`src/rtl/stg_ma_pkg.sv`:
```
// Shared widths and state encoding for the stg_ma memory-access stage.
package stg_ma_pkg;

    localparam int SIZE_ADDR   = 16;
    localparam int SIZE_DATA   = 32;
    localparam int SIZE_OPC    = 6;
    localparam int SIZE_TGT_GP = 5;
    localparam int SIZE_TGT_SR = 3;

    localparam int HBIT_ADDR   = SIZE_ADDR - 1;
    localparam int HBIT_DATA   = SIZE_DATA - 1;
    localparam int HBIT_OPC    = SIZE_OPC - 1;
    localparam int HBIT_TGT_GP = SIZE_TGT_GP - 1;
    localparam int HBIT_TGT_SR = SIZE_TGT_SR - 1;

    typedef enum logic [0:0] {
        S_IDLE = 1'b0,
        S_WAIT = 1'b1
    } state_t;

endpackage

```
`src/rtl/stg_ma_timer.sv`:
```
// Counts consecutive memory-wait cycles; flags expiry on the TIMEOUT_CYCLES-th cycle.
module stg_ma_timer #(
    parameter int unsigned TIMEOUT_CYCLES = 16
) (
    input  logic iw_clk,
    input  logic iw_rst,
    input  logic iw_run,
    output logic ow_expired
);

    localparam int unsigned CW = $clog2(TIMEOUT_CYCLES + 1);

    logic [CW-1:0] cnt_q;

    assign ow_expired = iw_run && (cnt_q == CW'(TIMEOUT_CYCLES - 1));

    always_ff @(posedge iw_clk or posedge iw_rst) begin
        if (iw_rst) begin
            cnt_q <= '0;
        end else if (!iw_run) begin
            cnt_q <= '0;
        end else if (!ow_expired) begin
            cnt_q <= cnt_q + 1'b1;
        end
    end

endmodule

```
`src/rtl/stg_ma.sv`:
```
// Memory-access pipeline stage: passes ALU ops through, runs load/store handshakes.
// Optional wait timeout with sticky error enabled by defining STG_MA_TIMEOUT_EN.
module stg_ma
    import stg_ma_pkg::*;
#(
    parameter int unsigned TIMEOUT_CYCLES = 16
) (
    input  logic                   iw_clk,
    input  logic                   iw_rst,
    input  logic [HBIT_ADDR:0]     iw_pc,
    input  logic [HBIT_DATA:0]     iw_instr,
    input  logic [HBIT_OPC:0]      iw_opc,
    input  logic [HBIT_TGT_GP:0]   iw_tgt_gp,
    input  logic                   iw_tgt_gp_we,
    input  logic [HBIT_TGT_SR:0]   iw_tgt_sr,
    input  logic                   iw_tgt_sr_we,
    input  logic [HBIT_DATA:0]     iw_result,
    input  logic [HBIT_DATA:0]     iw_store_data,
    input  logic                   iw_is_load,
    input  logic                   iw_is_store,
    output logic [HBIT_ADDR:0]     ow_pc,
    output logic [HBIT_DATA:0]     ow_instr,
    output logic [HBIT_OPC:0]      ow_opc,
    output logic [HBIT_TGT_GP:0]   ow_tgt_gp,
    output logic                   ow_tgt_gp_we,
    output logic [HBIT_TGT_SR:0]   ow_tgt_sr,
    output logic                   ow_tgt_sr_we,
    output logic [HBIT_DATA:0]     ow_result,
    output logic                   ow_mem_req,
    output logic                   ow_mem_we,
    output logic [HBIT_ADDR:0]     ow_mem_addr,
    output logic [HBIT_DATA:0]     ow_mem_wdata,
    input  logic                   iw_mem_ack,
    input  logic [HBIT_DATA:0]     iw_mem_rdata,
    output logic                   ow_stall,
    output logic                   ow_mem_err
);

    state_t                 state;
    logic                   mem_op;
    logic                   timeout;
    logic [HBIT_ADDR:0]     hold_pc;
    logic [HBIT_DATA:0]     hold_instr;
    logic [HBIT_OPC:0]      hold_opc;
    logic [HBIT_TGT_GP:0]   hold_tgt_gp;
    logic                   hold_tgt_gp_we;
    logic [HBIT_TGT_SR:0]   hold_tgt_sr;
    logic                   hold_tgt_sr_we;
    logic [HBIT_DATA:0]     hold_result;
    logic                   hold_store;

    assign mem_op   = iw_is_load | iw_is_store;
    assign ow_stall = !iw_rst && ((state == S_IDLE && mem_op) ||
                                  (state == S_WAIT && !iw_mem_ack));

`ifdef STG_MA_TIMEOUT_EN
    logic mem_err_q;

    stg_ma_timer #(
        .TIMEOUT_CYCLES (TIMEOUT_CYCLES)
    ) u_timer (
        .iw_clk     (iw_clk),
        .iw_rst     (iw_rst),
        .iw_run     (state == S_WAIT),
        .ow_expired (timeout)
    );

    always_ff @(posedge iw_clk or posedge iw_rst) begin
        if (iw_rst) begin
            mem_err_q <= 1'b0;
        end else if (timeout && !iw_mem_ack) begin
            mem_err_q <= 1'b1;
        end
    end

    assign ow_mem_err = mem_err_q;
`else
    assign timeout    = 1'b0;
    assign ow_mem_err = 1'b0;
`endif

    always_ff @(posedge iw_clk or posedge iw_rst) begin
        if (iw_rst) begin
            state          <= S_IDLE;
            ow_pc          <= '0;
            ow_instr       <= '0;
            ow_opc         <= '0;
            ow_tgt_gp      <= '0;
            ow_tgt_gp_we   <= 1'b0;
            ow_tgt_sr      <= '0;
            ow_tgt_sr_we   <= 1'b0;
            ow_result      <= '0;
            ow_mem_req     <= 1'b0;
            ow_mem_we      <= 1'b0;
            ow_mem_addr    <= '0;
            ow_mem_wdata   <= '0;
            hold_pc        <= '0;
            hold_instr     <= '0;
            hold_opc       <= '0;
            hold_tgt_gp    <= '0;
            hold_tgt_gp_we <= 1'b0;
            hold_tgt_sr    <= '0;
            hold_tgt_sr_we <= 1'b0;
            hold_result    <= '0;
            hold_store     <= 1'b0;
        end else begin
            unique case (state)
                S_IDLE: begin
                    ow_pc     <= iw_pc;
                    ow_instr  <= iw_instr;
                    ow_opc    <= iw_opc;
                    ow_tgt_gp <= iw_tgt_gp;
                    ow_tgt_sr <= iw_tgt_sr;
                    ow_result <= iw_result;
                    if (mem_op) begin
                        // Bubble toward writeback until the access completes.
                        ow_tgt_gp_we   <= 1'b0;
                        ow_tgt_sr_we   <= 1'b0;
                        ow_mem_req     <= 1'b1;
                        ow_mem_we      <= iw_is_store;
                        ow_mem_addr    <= iw_result[HBIT_ADDR:0];
                        ow_mem_wdata   <= iw_store_data;
                        hold_pc        <= iw_pc;
                        hold_instr     <= iw_instr;
                        hold_opc       <= iw_opc;
                        hold_tgt_gp    <= iw_tgt_gp;
                        hold_tgt_gp_we <= iw_tgt_gp_we;
                        hold_tgt_sr    <= iw_tgt_sr;
                        hold_tgt_sr_we <= iw_tgt_sr_we;
                        hold_result    <= iw_result;
                        hold_store     <= iw_is_store;
                        state          <= S_WAIT;
                    end else begin
                        ow_tgt_gp_we <= iw_tgt_gp_we;
                        ow_tgt_sr_we <= iw_tgt_sr_we;
                    end
                end
                S_WAIT: begin
                    if (iw_mem_ack) begin
                        ow_mem_req   <= 1'b0;
                        ow_pc        <= hold_pc;
                        ow_instr     <= hold_instr;
                        ow_opc       <= hold_opc;
                        ow_tgt_gp    <= hold_tgt_gp;
                        ow_tgt_sr    <= hold_tgt_sr;
                        ow_result    <= hold_store ? hold_result : iw_mem_rdata;
                        ow_tgt_gp_we <= hold_tgt_gp_we && !hold_store;
                        ow_tgt_sr_we <= hold_tgt_sr_we && !hold_store;
                        state        <= S_IDLE;
                    end else if (timeout) begin
                        ow_mem_req   <= 1'b0;
                        ow_tgt_gp_we <= 1'b0;
                        ow_tgt_sr_we <= 1'b0;
                        state        <= S_IDLE;
                    end
                end
                default: state <= S_IDLE;
            endcase
        end
    end

endmodule

```
`config.mk`:
```
export PLATFORM = asap7
export DESIGN_NAME = stg_ma
export DESIGN_NICKNAME = d
export VERILOG_FILES = /design/src/rtl/stg_ma_pkg.sv /design/src/rtl/stg_ma_timer.sv /design/src/rtl/stg_ma.sv
export SDC_FILE = /design/constraint.sdc
export NUM_CORES = 1
export LEC_CHECK = 0
export BUFFER_PORTS_ARGS = -buffer_cell BUFx4_ASAP7_75t_R
export CELL_PAD_IN_SITES_DETAIL_PLACEMENT = 0
export CELL_PAD_IN_SITES_GLOBAL_PLACEMENT = 1
export CORE_ASPECT_RATIO = 0.7
export CORE_MARGIN = 1.5
export CORE_UTILIZATION = 35
export CORNER = BC
export CTS_BUF_LIST = BUFx4_ASAP7_75t_R
export DETAILED_ROUTE_END_ITERATION = 16
export PLACE_DENSITY_LB_ADDON = 0.1
export SYNTH_ARGS = -nofsm -noshare
export SYNTH_HDL_FRONTEND = slang
export SYNTH_SLANG_ARGS = --single-unit
```
`constraint.sdc`:
```
# times in ps, capacitances in fF
create_clock -name iw_clk -period 1130 [get_ports iw_clk]
set_clock_uncertainty 15 [all_clocks]
set_input_delay 169.5 -clock iw_clk [delete_from_list [all_inputs] [get_ports iw_clk]]
set_output_delay 169.5 -clock iw_clk [all_outputs]
set_load 0.5 [all_outputs]
```
---- After elaboration in Yosys (flattened, before gate mapping) ----
Index checks and enable logic that the tools add are counted.
storage, ports and cells
  output and inout port bits .............. 148
  memories ................................ 0
  flip-flop bits (word level) ............. 243
  bits of input ports ..................... 165
  latch bits .............................. 0
  bits in read-only memories .............. 0
  bits in writable memories ............... 0
operators by class
  $mul .................................... 0
  reductions and logical operators ........ 11
  div/mod/pow operators ................... 0
  order comparisons ....................... 0
  equality and inequality tests ........... 2
  shift-type cells ........................ 0
  bitwise operators ....................... 2
  multiplexer cells ....................... 25
  add/subtract/negate cells ............... 0
operator list
  cell                count
  $pmux 32 s2         2
  $mux 32             3
  $pmux 16 s2         1
  $mux 16             1
  $pmux 6 s2          1
  $pmux 5 s2          1
  $mux 1              8
  $pmux 1 s2          4
  $mux 6              1
  $pmux 3 s2          1
  $logic_and 1x1->1   5
  $mux 5              1
  $ne 2x2->1 const B  2
  $reduce_and 2->1    2
  $logic_not 1->1     3
  $mux 3              1
  $logic_or 1x1->1    1
  $not 1->1           1
  $or 1x1->1          1

---- Longest topological paths before layout ----
Gate-level depths: netlist of the first run.
  depth after elaboration ................. 4
  depth in mapped cells ................... 7
  gate-level depth less buffers ........... 4

---- Least setup slack after synthesis of the first run ----
Ideal clock, no wire load.
  path type ............................... in2out
  start point ............................. input port iw_rst
  end point ............................... output port ow_stall
  stages .................................. 2
  buffers on the path ..................... 0
  arrival ................................. 705.6 ps
  slack ................................... 239.9 ps
  cell sequence ........................... INVx1 AND2x2
on the way
  longest elaborated chain between the ends .. 2
ends and longest elaborated chain
  what                              RTL line      text
  from (decl)                       stg_ma.sv:9   input logic iw_rst,
  $logic_not 1->1 (no source line)  n/a
  $logic_and 1x1->1                 stg_ma.sv:53  assign ow_stall = !iw_rst && ((state == S_IDLE && mem_op) ||
  to (decl)                         stg_ma.sv:35  output logic ow_stall,
No other way between the ends.

---- Final worst setup path of the first run ----
  start point ............................. input port iw_is_store
  end point ............................... output port ow_stall
on the way
  longest elaborated chain between the ends .. 4
ends and longest elaborated chain
  what               RTL line      text
  from (decl)        stg_ma.sv:20  input logic iw_is_store,
  $or 1x1->1         stg_ma.sv:52  assign mem_op = iw_is_load | iw_is_store;
  $logic_and 1x1->1  stg_ma.sv:53
  $logic_or 1x1->1   stg_ma.sv:53
  $logic_and 1x1->1  stg_ma.sv:53
No other way between the ends.

==> results.yml, run 1 <==
worst_setup_path:
  critical_path.max_stage_delay_ps: 58
  critPathKind: "primary input to primary output"
  critPathSlowestCell: "OAI21x1"
  path_cells: "BUFx4 > OAI21x1 > OAI21x1 > AND2x2 > BUFx4"
  worstSetupEndpointType: "primary output"
  critPathLaunchType: "primary input"
  worstPathArrival_ps: 305
  required_ps: 946
  path_max_fanout: 20
sta:
  relSlewSlack: -0.0715
  rsz0062_at_grt: "false"
  finalCritPeriodShare: 0.434
  tightestPinTransition_ps: 343
  setup_violations: 0
  period_needed_ps: 490
  clock.fmax_mhz: 2040
  hold_viol_final: 0
  drv_slew: 56
  hold_slack_ps: 24.9
  finalSetupTns_ps: 0
cts:
  cts_tree: "done"
  numCtsBuffers: 41
  clockBufferDepth: 3
  clk_pin_slew_ps: 13
  clock_sinks: 227
  cts_root_buf: "BUFx4"
  cts_resized: 0
  cts_setup_buffers: 0
  insertion_delay_ps: 70
  hold_buffers: 0
  htreeDepth: 2
cells_and_area:
  stdcell_area_um2: 207
  layout_common_cells: "BUFx4 (378), DFFASRHQNx1 (227), TIEHIx1 (227)"
  nets: 1720
  ff_latch_area_um2: 86.1
  area_delta_synth_final_pct: 29.2
  fillCellCount: 2385
  final_common_cell: "BUFx4"
  drive_gt1_frac: 0.400
  diodes: 0
  utilization: 0.462
  multiInputGateArea_um2: 59.0
synthesis:
  synth-seq-cells: 227
  synth-seq-area-share: 0.537
  syn_inst: 1059
  synth_top_area_frac: 0.537
  synth_area_leaders: "DFFASRHQNx1 (54%), NAND2x1 (12%), OA21x2 (8.3%)"
  avgSynthCellArea_um2: 0.151
  netlist_area_um2: 160
  yosysWarnings: 1
  synth.distinct_cells: 23
  yosys.area.top_type: "DFFASRHQNx1"
drt:
  drt_pass1_iterations: 4
  vias_per_cell: 6.63
  routedWlPerCell_um: 2.33
  drt_iter0_drc: 242
  ant_nets: 0
  post-route-drc-count: 0
  wirelength_um: 4080
  vias: 11600
placement:
  finalWeightedCongestion: 0.543
  postPlaceCellArea_um2: 199
  dp_hpwl_um: 2700
  port_buffers: 311
grt:
  track_usage: 0.0804
  grt_pass1_wl_um: 6080
  grt_pass1_vias: 10500
  grt-ovfl-total: 0
  grt_max_degree: 136
floorplanning:
  die_h_um: 20.9
  boundaryPins: 313
  core-area_um2: 448
  fp-row-count: 65
  die_w_um: 28.6
  die_area_um2: 597
  start_util: 0.357
power:
  power-per-cell-area_nw_per_um2: 6280
  power.leakage_nw: 98.4
  ir_worst_vdd_mv: 2.39
min_path:
  holdCritPathClass: "register to register"
run_status:
  status: "finished, violations left"
  violations: "slew limit"
run:
  drv_cap: 0
synthesized netlist by cell type, drive strengths merged:
| cell type | count |
|---|---|
| OA21 | 131 |
| TIEHI | 1 |
| OA211 | 94 |
| OR3 | 1 |
| NOR2 | 1 |
| INV | 151 |
| TIELO | 1 |
| OAI21 | 2 |
| NAND2 | 223 |
| OA22 | 2 |
| AOI211 | 32 |
| DFFASRHQN | 227 |
| AOI22 | 1 |
| AO21 | 94 |
| AND2 | 1 |
| BUF | 95 |
| AOI21 | 2 |
final cells by class:
type | instances | area share
tap | 163 | 0.0230
multi-input combinational | 584 | 0.285
timing repair buffer | 322 | 0.162
clock buffer | 67 | 0.0330
tie | 228 | 0.0482
inverter | 151 | 0.0321
clock inverter | 6 | 0.00169
sequential | 227 | 0.416
flip-flops by register name, indices dropped and copies added (netlist names):
name,cells
ow_tgt_gp,5
hold_tgt_sr,3
ow_instr,32
hold_instr,32
ow_pc,16
ow_mem_addr,15
state,1
ow_result,32
hold_tgt_gp,5
hold_pc,16
ow_tgt_sr,3
hold_tgt_sr_we,1
ow_opc,6
hold_result,17
ow_mem_we,1
hold_opc,6
ow_mem_wdata,32
ow_tgt_gp_we,1
ow_mem_req,1
hold_tgt_gp_we,1
ow_tgt_sr_we,1
worst paths after layout:
path,start,end,slack [ps],cells past startpoint
setup / recovery,iw_is_store,ow_stall,640,5
hold / removal,ow_tgt_gp_we$_DFFE_PP0P_,ow_tgt_gp_we$_DFFE_PP0P_,25,1
setup reg to reg,state$_DFF_PP0_,ow_tgt_sr_we$_DFFE_PP0P_,735,6
hold reg to reg,ow_tgt_gp_we$_DFFE_PP0P_,ow_tgt_gp_we$_DFFE_PP0P_,25,1
max in group asynchronous,iw_rst,hold_instr[6]$_DFFE_PP0P_,861,3
min in group asynchronous,iw_rst,ow_mem_wdata[28]$_DFFE_PP0P_,99,2
worst max-delay path: cells and delay by family:
family                 cells  cell delay (ps)
buffers and inverters      2               35
AOI/OAI and AO/OA          2               80
and+or+nand+nor            1               20
cells by family (layout without fill, tap and decap cells):
family / Yosys count / in the layout / synth area share
AND/OR/NAND/NOR: 226 / 226 / 0.123
buffers and inverters: 246 / 546 / 0.0944
AO/OA/AOI/OAI: 358 / 358 / 0.245
other: 2 / 228 / 0.000546
flip-flops: 227 / 227 / 0.537
metal layers:
metal / wire length [µm] / up-vias / track usage / share of wire
M1: - / 4209 / - / -
M2: 1530 / 6438 / 0.177 / 0.38
M3: 1730 / 665 / 0.140 / 0.42
M4: 424 / 282 / 0.0400 / 0.10
M5: 386 / 0 / 0.0437 / 0.095
M6: 0 / 0 / 0 / 0
M7: 0 / - / 0 / 0
stage by stage:
step                      setup slack [ps]  power [mW]  std cells
after CTS                              638        1.31       1746
after global placement                 641        1.05       1673
after floorplan                        240       0.884       1285
after detailed placement               640        1.05       1673
after global routing                   634        1.35       1748
final                                  640        1.30       1748
power by group:
part           switching (mW)  total (mW)  internal [mW]
logic                   0.209       0.525          0.315
clock network           0.115       0.256          0.141
registers              0.0723       0.521          0.448
No activity file was read; power rests on OpenSTA's default activity.
==> run 2: changes to the inputs <==
==> constraint.sdc (replaced) <==
# times in ps, capacitances in fF
create_clock -name iw_clk -period 395 [get_ports iw_clk]
set_clock_uncertainty 15 [all_clocks]
set_input_delay 59.25 -clock iw_clk [delete_from_list [all_inputs] [get_ports iw_clk]]
set_output_delay 59.25 -clock iw_clk [all_outputs]
set_load 0.5 [all_outputs]
==> run 2 against run 1 <==
Effect of this change:
- the run now ends clean
- final cell count increased by 13%
- global-route usage increased by 0.082 points
- core utilization increased by 3.7 points
- critical path type is now register to primary output
- clock power grew to 2.6 times the previous value
==> results.yml, run 2 (synthesis results as in run 1) <==
drt:
  post-route-drc-count: 0
  ant_nets: 0
  vias: 12600
  routedWlPerCell_um: 2.10
  drt_iter0_drc: 191
  wirelength_um: 4140
  drt_pass1_iterations: 4
  vias_per_cell: 6.36
placement:
  finalWeightedCongestion: 0.563
  dp_hpwl_um: 2720
  port_buffers: 311
  postPlaceCellArea_um2: 200
grt:
  grt_max_degree: 131
  grt_pass1_vias: 11500
  track_usage: 0.0812
  grt-ovfl-total: 0
  grt_pass1_wl_um: 6280
worst_setup_path:
  critPathKind: "register to primary output"
  critPathLaunchType: "register"
  path_max_fanout: 130
  worstPathArrival_ps: 255
  worstSetupEndpointType: "primary output"
  required_ps: 321
sta:
  clock.fmax_mhz: 3040
  period_needed_ps: 329
  finalSetupTns_ps: 0
  relSlewSlack: 0.0523
  hold_slack_ps: 5.96
  hold_viol_final: 0
  setup_violations: 0
  finalCritPeriodShare: 0.832
  tightestPinTransition_ps: 303
  rsz0062_at_grt: "false"
  drv_slew: 0
cells_and_area:
  diodes: 0
  area_delta_synth_final_pct: 39.6
  ff_latch_area_um2: 86.1
  fillCellCount: 2331
  multiInputGateArea_um2: 59.0
  drive_gt1_frac: 0.475
  stdcell_area_um2: 224
  final_common_cell: "BUFx4"
  nets: 1952
  layout_common_cells: "BUFx4 (370), BUFx2 (227), DFFASRHQNx1 (227), TIEHIx1 (227), NAND2x1 (223)"
floorplanning:
  die_area_um2: 597
  die_h_um: 20.9
  start_util: 0.357
  fp-row-count: 65
  die_w_um: 28.6
  boundaryPins: 313
  core-area_um2: 448
cts:
  cts_setup_buffers: 0
  clockBufferDepth: 3
  cts_root_buf: "BUFx4"
  hold_buffers: 158
  numCtsBuffers: 40
  htreeDepth: 2
  clock_sinks: 227
  insertion_delay_ps: 69
  cts_tree: "done"
  clk_pin_slew_ps: 15
  cts_resized: 0
run:
  drv_cap: 0
power:
  power.leakage_nw: 108
  report.power.total_mw: 3.71
  power-per-cell-area_nw_per_um2: 16600
  ir_worst_vdd_mv: 7.73
run_status:
  status: "finished, final reports clean"
min_path:
  holdCritPathClass: "primary input to register"
[run 2: path summary, 6_finish.rpt]
check                      cells past startpoint  slack [ps]                      from                          end
setup / recovery                               4          66           state$_DFF_PP0_                     ow_stall
hold / removal                                 3           6             iw_result[15]    ow_result[15]$_DFFE_PP0P_
setup reg to reg                               3         130           state$_DFF_PP0_    ow_result[31]$_DFFE_PP0P_
hold reg to reg                                1          25  ow_tgt_gp_we$_DFFE_PP0P_     ow_tgt_gp_we$_DFFE_PP0P_
max in group asynchronous                      5         237                    iw_rst  ow_mem_wdata[5]$_DFFE_PP0P_
min in group asynchronous                      4           8                    iw_rst     ow_tgt_gp[2]$_DFFE_PP0P_
[run 2: layout make-up]
cell class,count,share of cell area
Timing Repair Buffer,555,0.227
Clock inverter,8,0.00209
Inverter,151,0.0298
Multi-Input combinational cell,584,0.264
Tap cell,163,0.0213
Tie cell,228,0.0446
Clock buffer,59,0.0269
Sequential cell,227,0.385
[run 2: worst max-delay path, stage by stage, from the launching register on]
cell         delay (ps)
DFFASRHQNx1          54
BUFx6f               43
OAI21x1              31
AND2x2               20
BUFx4                17
[run 2: through the flow]
stage	utilization	setup WS (ps)	instances
after floorplan	-	62.9	1285
after global placement	0.446	137	1679
after detailed placement	0.446	136	1679
after CTS	0.486	63.8	1904
after global routing	0.499	60.4	1975
final	0.499	66.2	1975
[run 2: routing by layer]
layer | vias to the layer above | track usage | wire [µm]
M7 | - | 0 | 0
M1 | 4668 | - | -
M6 | 0 | 0 | 0
M3 | 698 | 0.150 | 1860
M5 | 0 | 0.0339 | 294
M2 | 6926 | 0.183 | 1610
M4 | 273 | 0.0339 | 382
[run 2: where the power goes]
| group | total (mW) | internal (mW) | switching [mW] |
|---|---|---|---|
| Combinational | 1.54 | 0.929 | 0.610 |
| Clock | 0.678 | 0.358 | 0.321 |
| Sequential | 1.49 | 1.28 | 0.210 |
| Total | 3.71 | 2.57 | 1.14 |
==> run 3: changes to the inputs <==
--- a/config.mk
+++ b/config.mk
@@ -5,6 +5,7 @@
 export SDC_FILE = /design/constraint.sdc
 export NUM_CORES = 1
 export LEC_CHECK = 0
+export ABC_AREA = 1
 export BUFFER_PORTS_ARGS = -buffer_cell BUFx4_ASAP7_75t_R
 export CELL_PAD_IN_SITES_DETAIL_PLACEMENT = 0
 export CELL_PAD_IN_SITES_GLOBAL_PLACEMENT = 1
==> constraint.sdc (replaced) <==
# times in ps, capacitances in fF
create_clock -name iw_clk -period 330 [get_ports iw_clk]
set_clock_uncertainty 15 [all_clocks]
set_input_delay 49.5 -clock iw_clk [delete_from_list [all_inputs] [get_ports iw_clk]]
set_output_delay 49.5 -clock iw_clk [all_outputs]
set_load 0.5 [all_outputs]
==> run 3 against run 2 <==
Effect of this change:
- final cell count up 16%
- wire length rose by 6.8%
- largest power group unchanged
- global-route usage increased by 0.12 points
- final area is 11% higher
- sequential power up 16%
- core utilization is 0.19 points lower
- combinational power increased by 26%
- via count rose by 7.3%
==> results.yml, run 3 <==
placement:
  finalWeightedCongestion: 0.549
  postPlaceCellArea_um2: 218
  port_buffers: 311
  dp_hpwl_um: 3020
sta:
  hold_viol_final: 0
  clock.fmax_mhz: 3330
  relSlewSlack: 0.295
  rsz0062_at_grt: "false"
  finalCritPeriodShare: 0.911
  drv_slew: 0
  setup_violations: 0
  hold_slack_ps: 4.80
  finalSetupTns_ps: 0
  period_needed_ps: 301
  tightestPinTransition_ps: 226
cells_and_area:
  drive_gt1_frac: 0.360
  fillCellCount: 2785
  stdcell_area_um2: 248
  layout_common_cells: "BUFx4 (365), BUFx2 (325), INVx1 (294)"
  area_delta_synth_final_pct: 40.8
  utilization: 0.497
  nets: 2271
  diodes: 0
  final_common_cell: "BUFx4"
synthesis:
  netlist_area_um2: 176
  synthFlopType: "DFFASRHQNx1"
  synth.distinct_cells: 19
  yosysWarnings: 1
  avgSynthCellArea_um2: 0.139
  synth_area_leaders: "DFFASRHQNx1 (49%), NAND2x1 (11%), AOI21x1 (8.1%)"
  postSynth.asyncResetShare: 1.00
  synth-seq-area-share: 0.489
  syn_inst: 1262
  ys_top_cells_by_count: "INVx1 (295), NAND2x1 (228), DFFASRHQNx1 (227)"
  synth.most_common_cell: "INVx1"
  synth_top_area_frac: 0.489
  yosys.area.top_type: "DFFASRHQNx1"
  synth-seq-cells: 227
floorplanning:
  die_h_um: 21.8
  start_util: 0.353
  core-area_um2: 498
  die_area_um2: 648
  die_w_um: 29.8
  fp-row-count: 69
  boundaryPins: 313
drt:
  vias: 13500
  routedWlPerCell_um: 1.93
  drt_pass1_iterations: 3
  post-route-drc-count: 0
  drt_iter0_drc: 151
  vias_per_cell: 5.87
  wirelength_um: 4430
  ant_nets: 0
grt:
  grt-ovfl-total: 0
  use_m3: 0.160
  top_usage_layer: "M2"
  m4_usage: 0.0335
  grt_pass1_wl_um: 6950
  grt_pass1_vias: 13100
  grt_max_degree: 83
  use_m2: 0.187
  track_usage: 0.0824
worst_setup_path:
  worstSetupEndpointType: "primary output"
  critPathKind: "register to primary output"
  cp-startpoint: "state$_DFF_PP0_"
  r2r-end: "hold_opc[0]$_DFFE_PP0P_"
  required_ps: 266
  ff2ff_setup_slack_ps: 66
  path_max_fanout: 17
  timing.rr.start: "state$_DFF_PP0_"
  critPathLaunchType: "register"
  worstPathArrival_ps: 236
  rr_worst_depth: 4
cts:
  numCtsBuffers: 41
  htreeDepth: 2
  clockBufferDepth: 3
  cts_tree: "done"
  cts_resized: 0
  insertion_delay_ps: 70
  clk_pin_slew_ps: 13
  cts_root_buf: "BUFx4"
  clock_sinks: 227
power:
  ir_worst_vdd_mv: 4.47
  power.leakage_nw: 121
  report.power.total_mw: 4.45
  power-per-cell-area_nw_per_um2: 18000
min_path:
  holdPathEnd: "ow_pc[8]$_DFFE_PP0P_"
  holdCritPathClass: "primary input to register"
  min_path_cells: 5
  worstHoldStart: "iw_pc[8]"
run_status:
  status: "finished, final reports clean"
run:
  drv_cap: 0
[run 3: per-layer routing]
metal	share of wire	wire [µm]	vias to the layer above
M4	0.087	386	256
M2	0.39	1740	7387
M3	0.47	2080	638
M5	0.051	227	0
M6	0	0	0
M7	0	0	-
M1	-	-	5205
[run 3: metrics by stage]
step	instances	setup slack (ps)
floorplan	1488	15.7
global placement	1911	102
detailed placement	1911	101
CTS	2289	23.8
global route	2298	15.4
finish	2298	29.3
[run 3: logic make-up after synthesis]
group	count (synthesis)	share of synthesized area
flip-flops	227	0.489
buffers and inverters	384	0.117
other	2	0.000498
AND/OR/NAND/NOR	416	0.234
AO/OA/AOI/OAI	233	0.160
[run 3: report_power, final]
group / internal [mW] / switching [mW]
registers: 1.50 / 0.232
logic: 0.924 / 1.01
clock network: 0.393 / 0.390
[run 3: timing repair]
item,in CTS,in global routing
setup buffers,0,0
hold buffers,316,9
endpoints found under the hold margin,282,9
[run 3: how the worst max path moves through the flow]
stage,depth (start not counted),endpoint
floorplan,2,ow_stall
global placement,4,ow_result[7]$_DFFE_PP0P_
detailed placement,4,ow_result[14]$_DFFE_PP0P_
CTS,5,ow_stall
global route,5,ow_stall
finish,5,ow_stall
[run 3: worst max-delay path, cell delays in order (launching register included)]
cell,delay [ps]
DFFASRHQNx1,68
OAI21x1,23
BUFx6f,26
NAND2x1,14
AND2x2,16
BUFx4,17
[run 3: cell type report]
cell class / count / area, µm² / area share
Clock buffer: 54 / 5.51 / 0.0223
Tap cell: 173 / 5.04 / 0.0204
Multi-Input combinational cell: 649 / 69.2 / 0.280
Timing Repair Buffer: 659 / 58.0 / 0.234
Inverter: 300 / 13.3 / 0.0535
Clock inverter: 8 / 0.467 / 0.00189
Sequential cell: 227 / 86.1 / 0.348
Tie cell: 228 / 9.97 / 0.0403
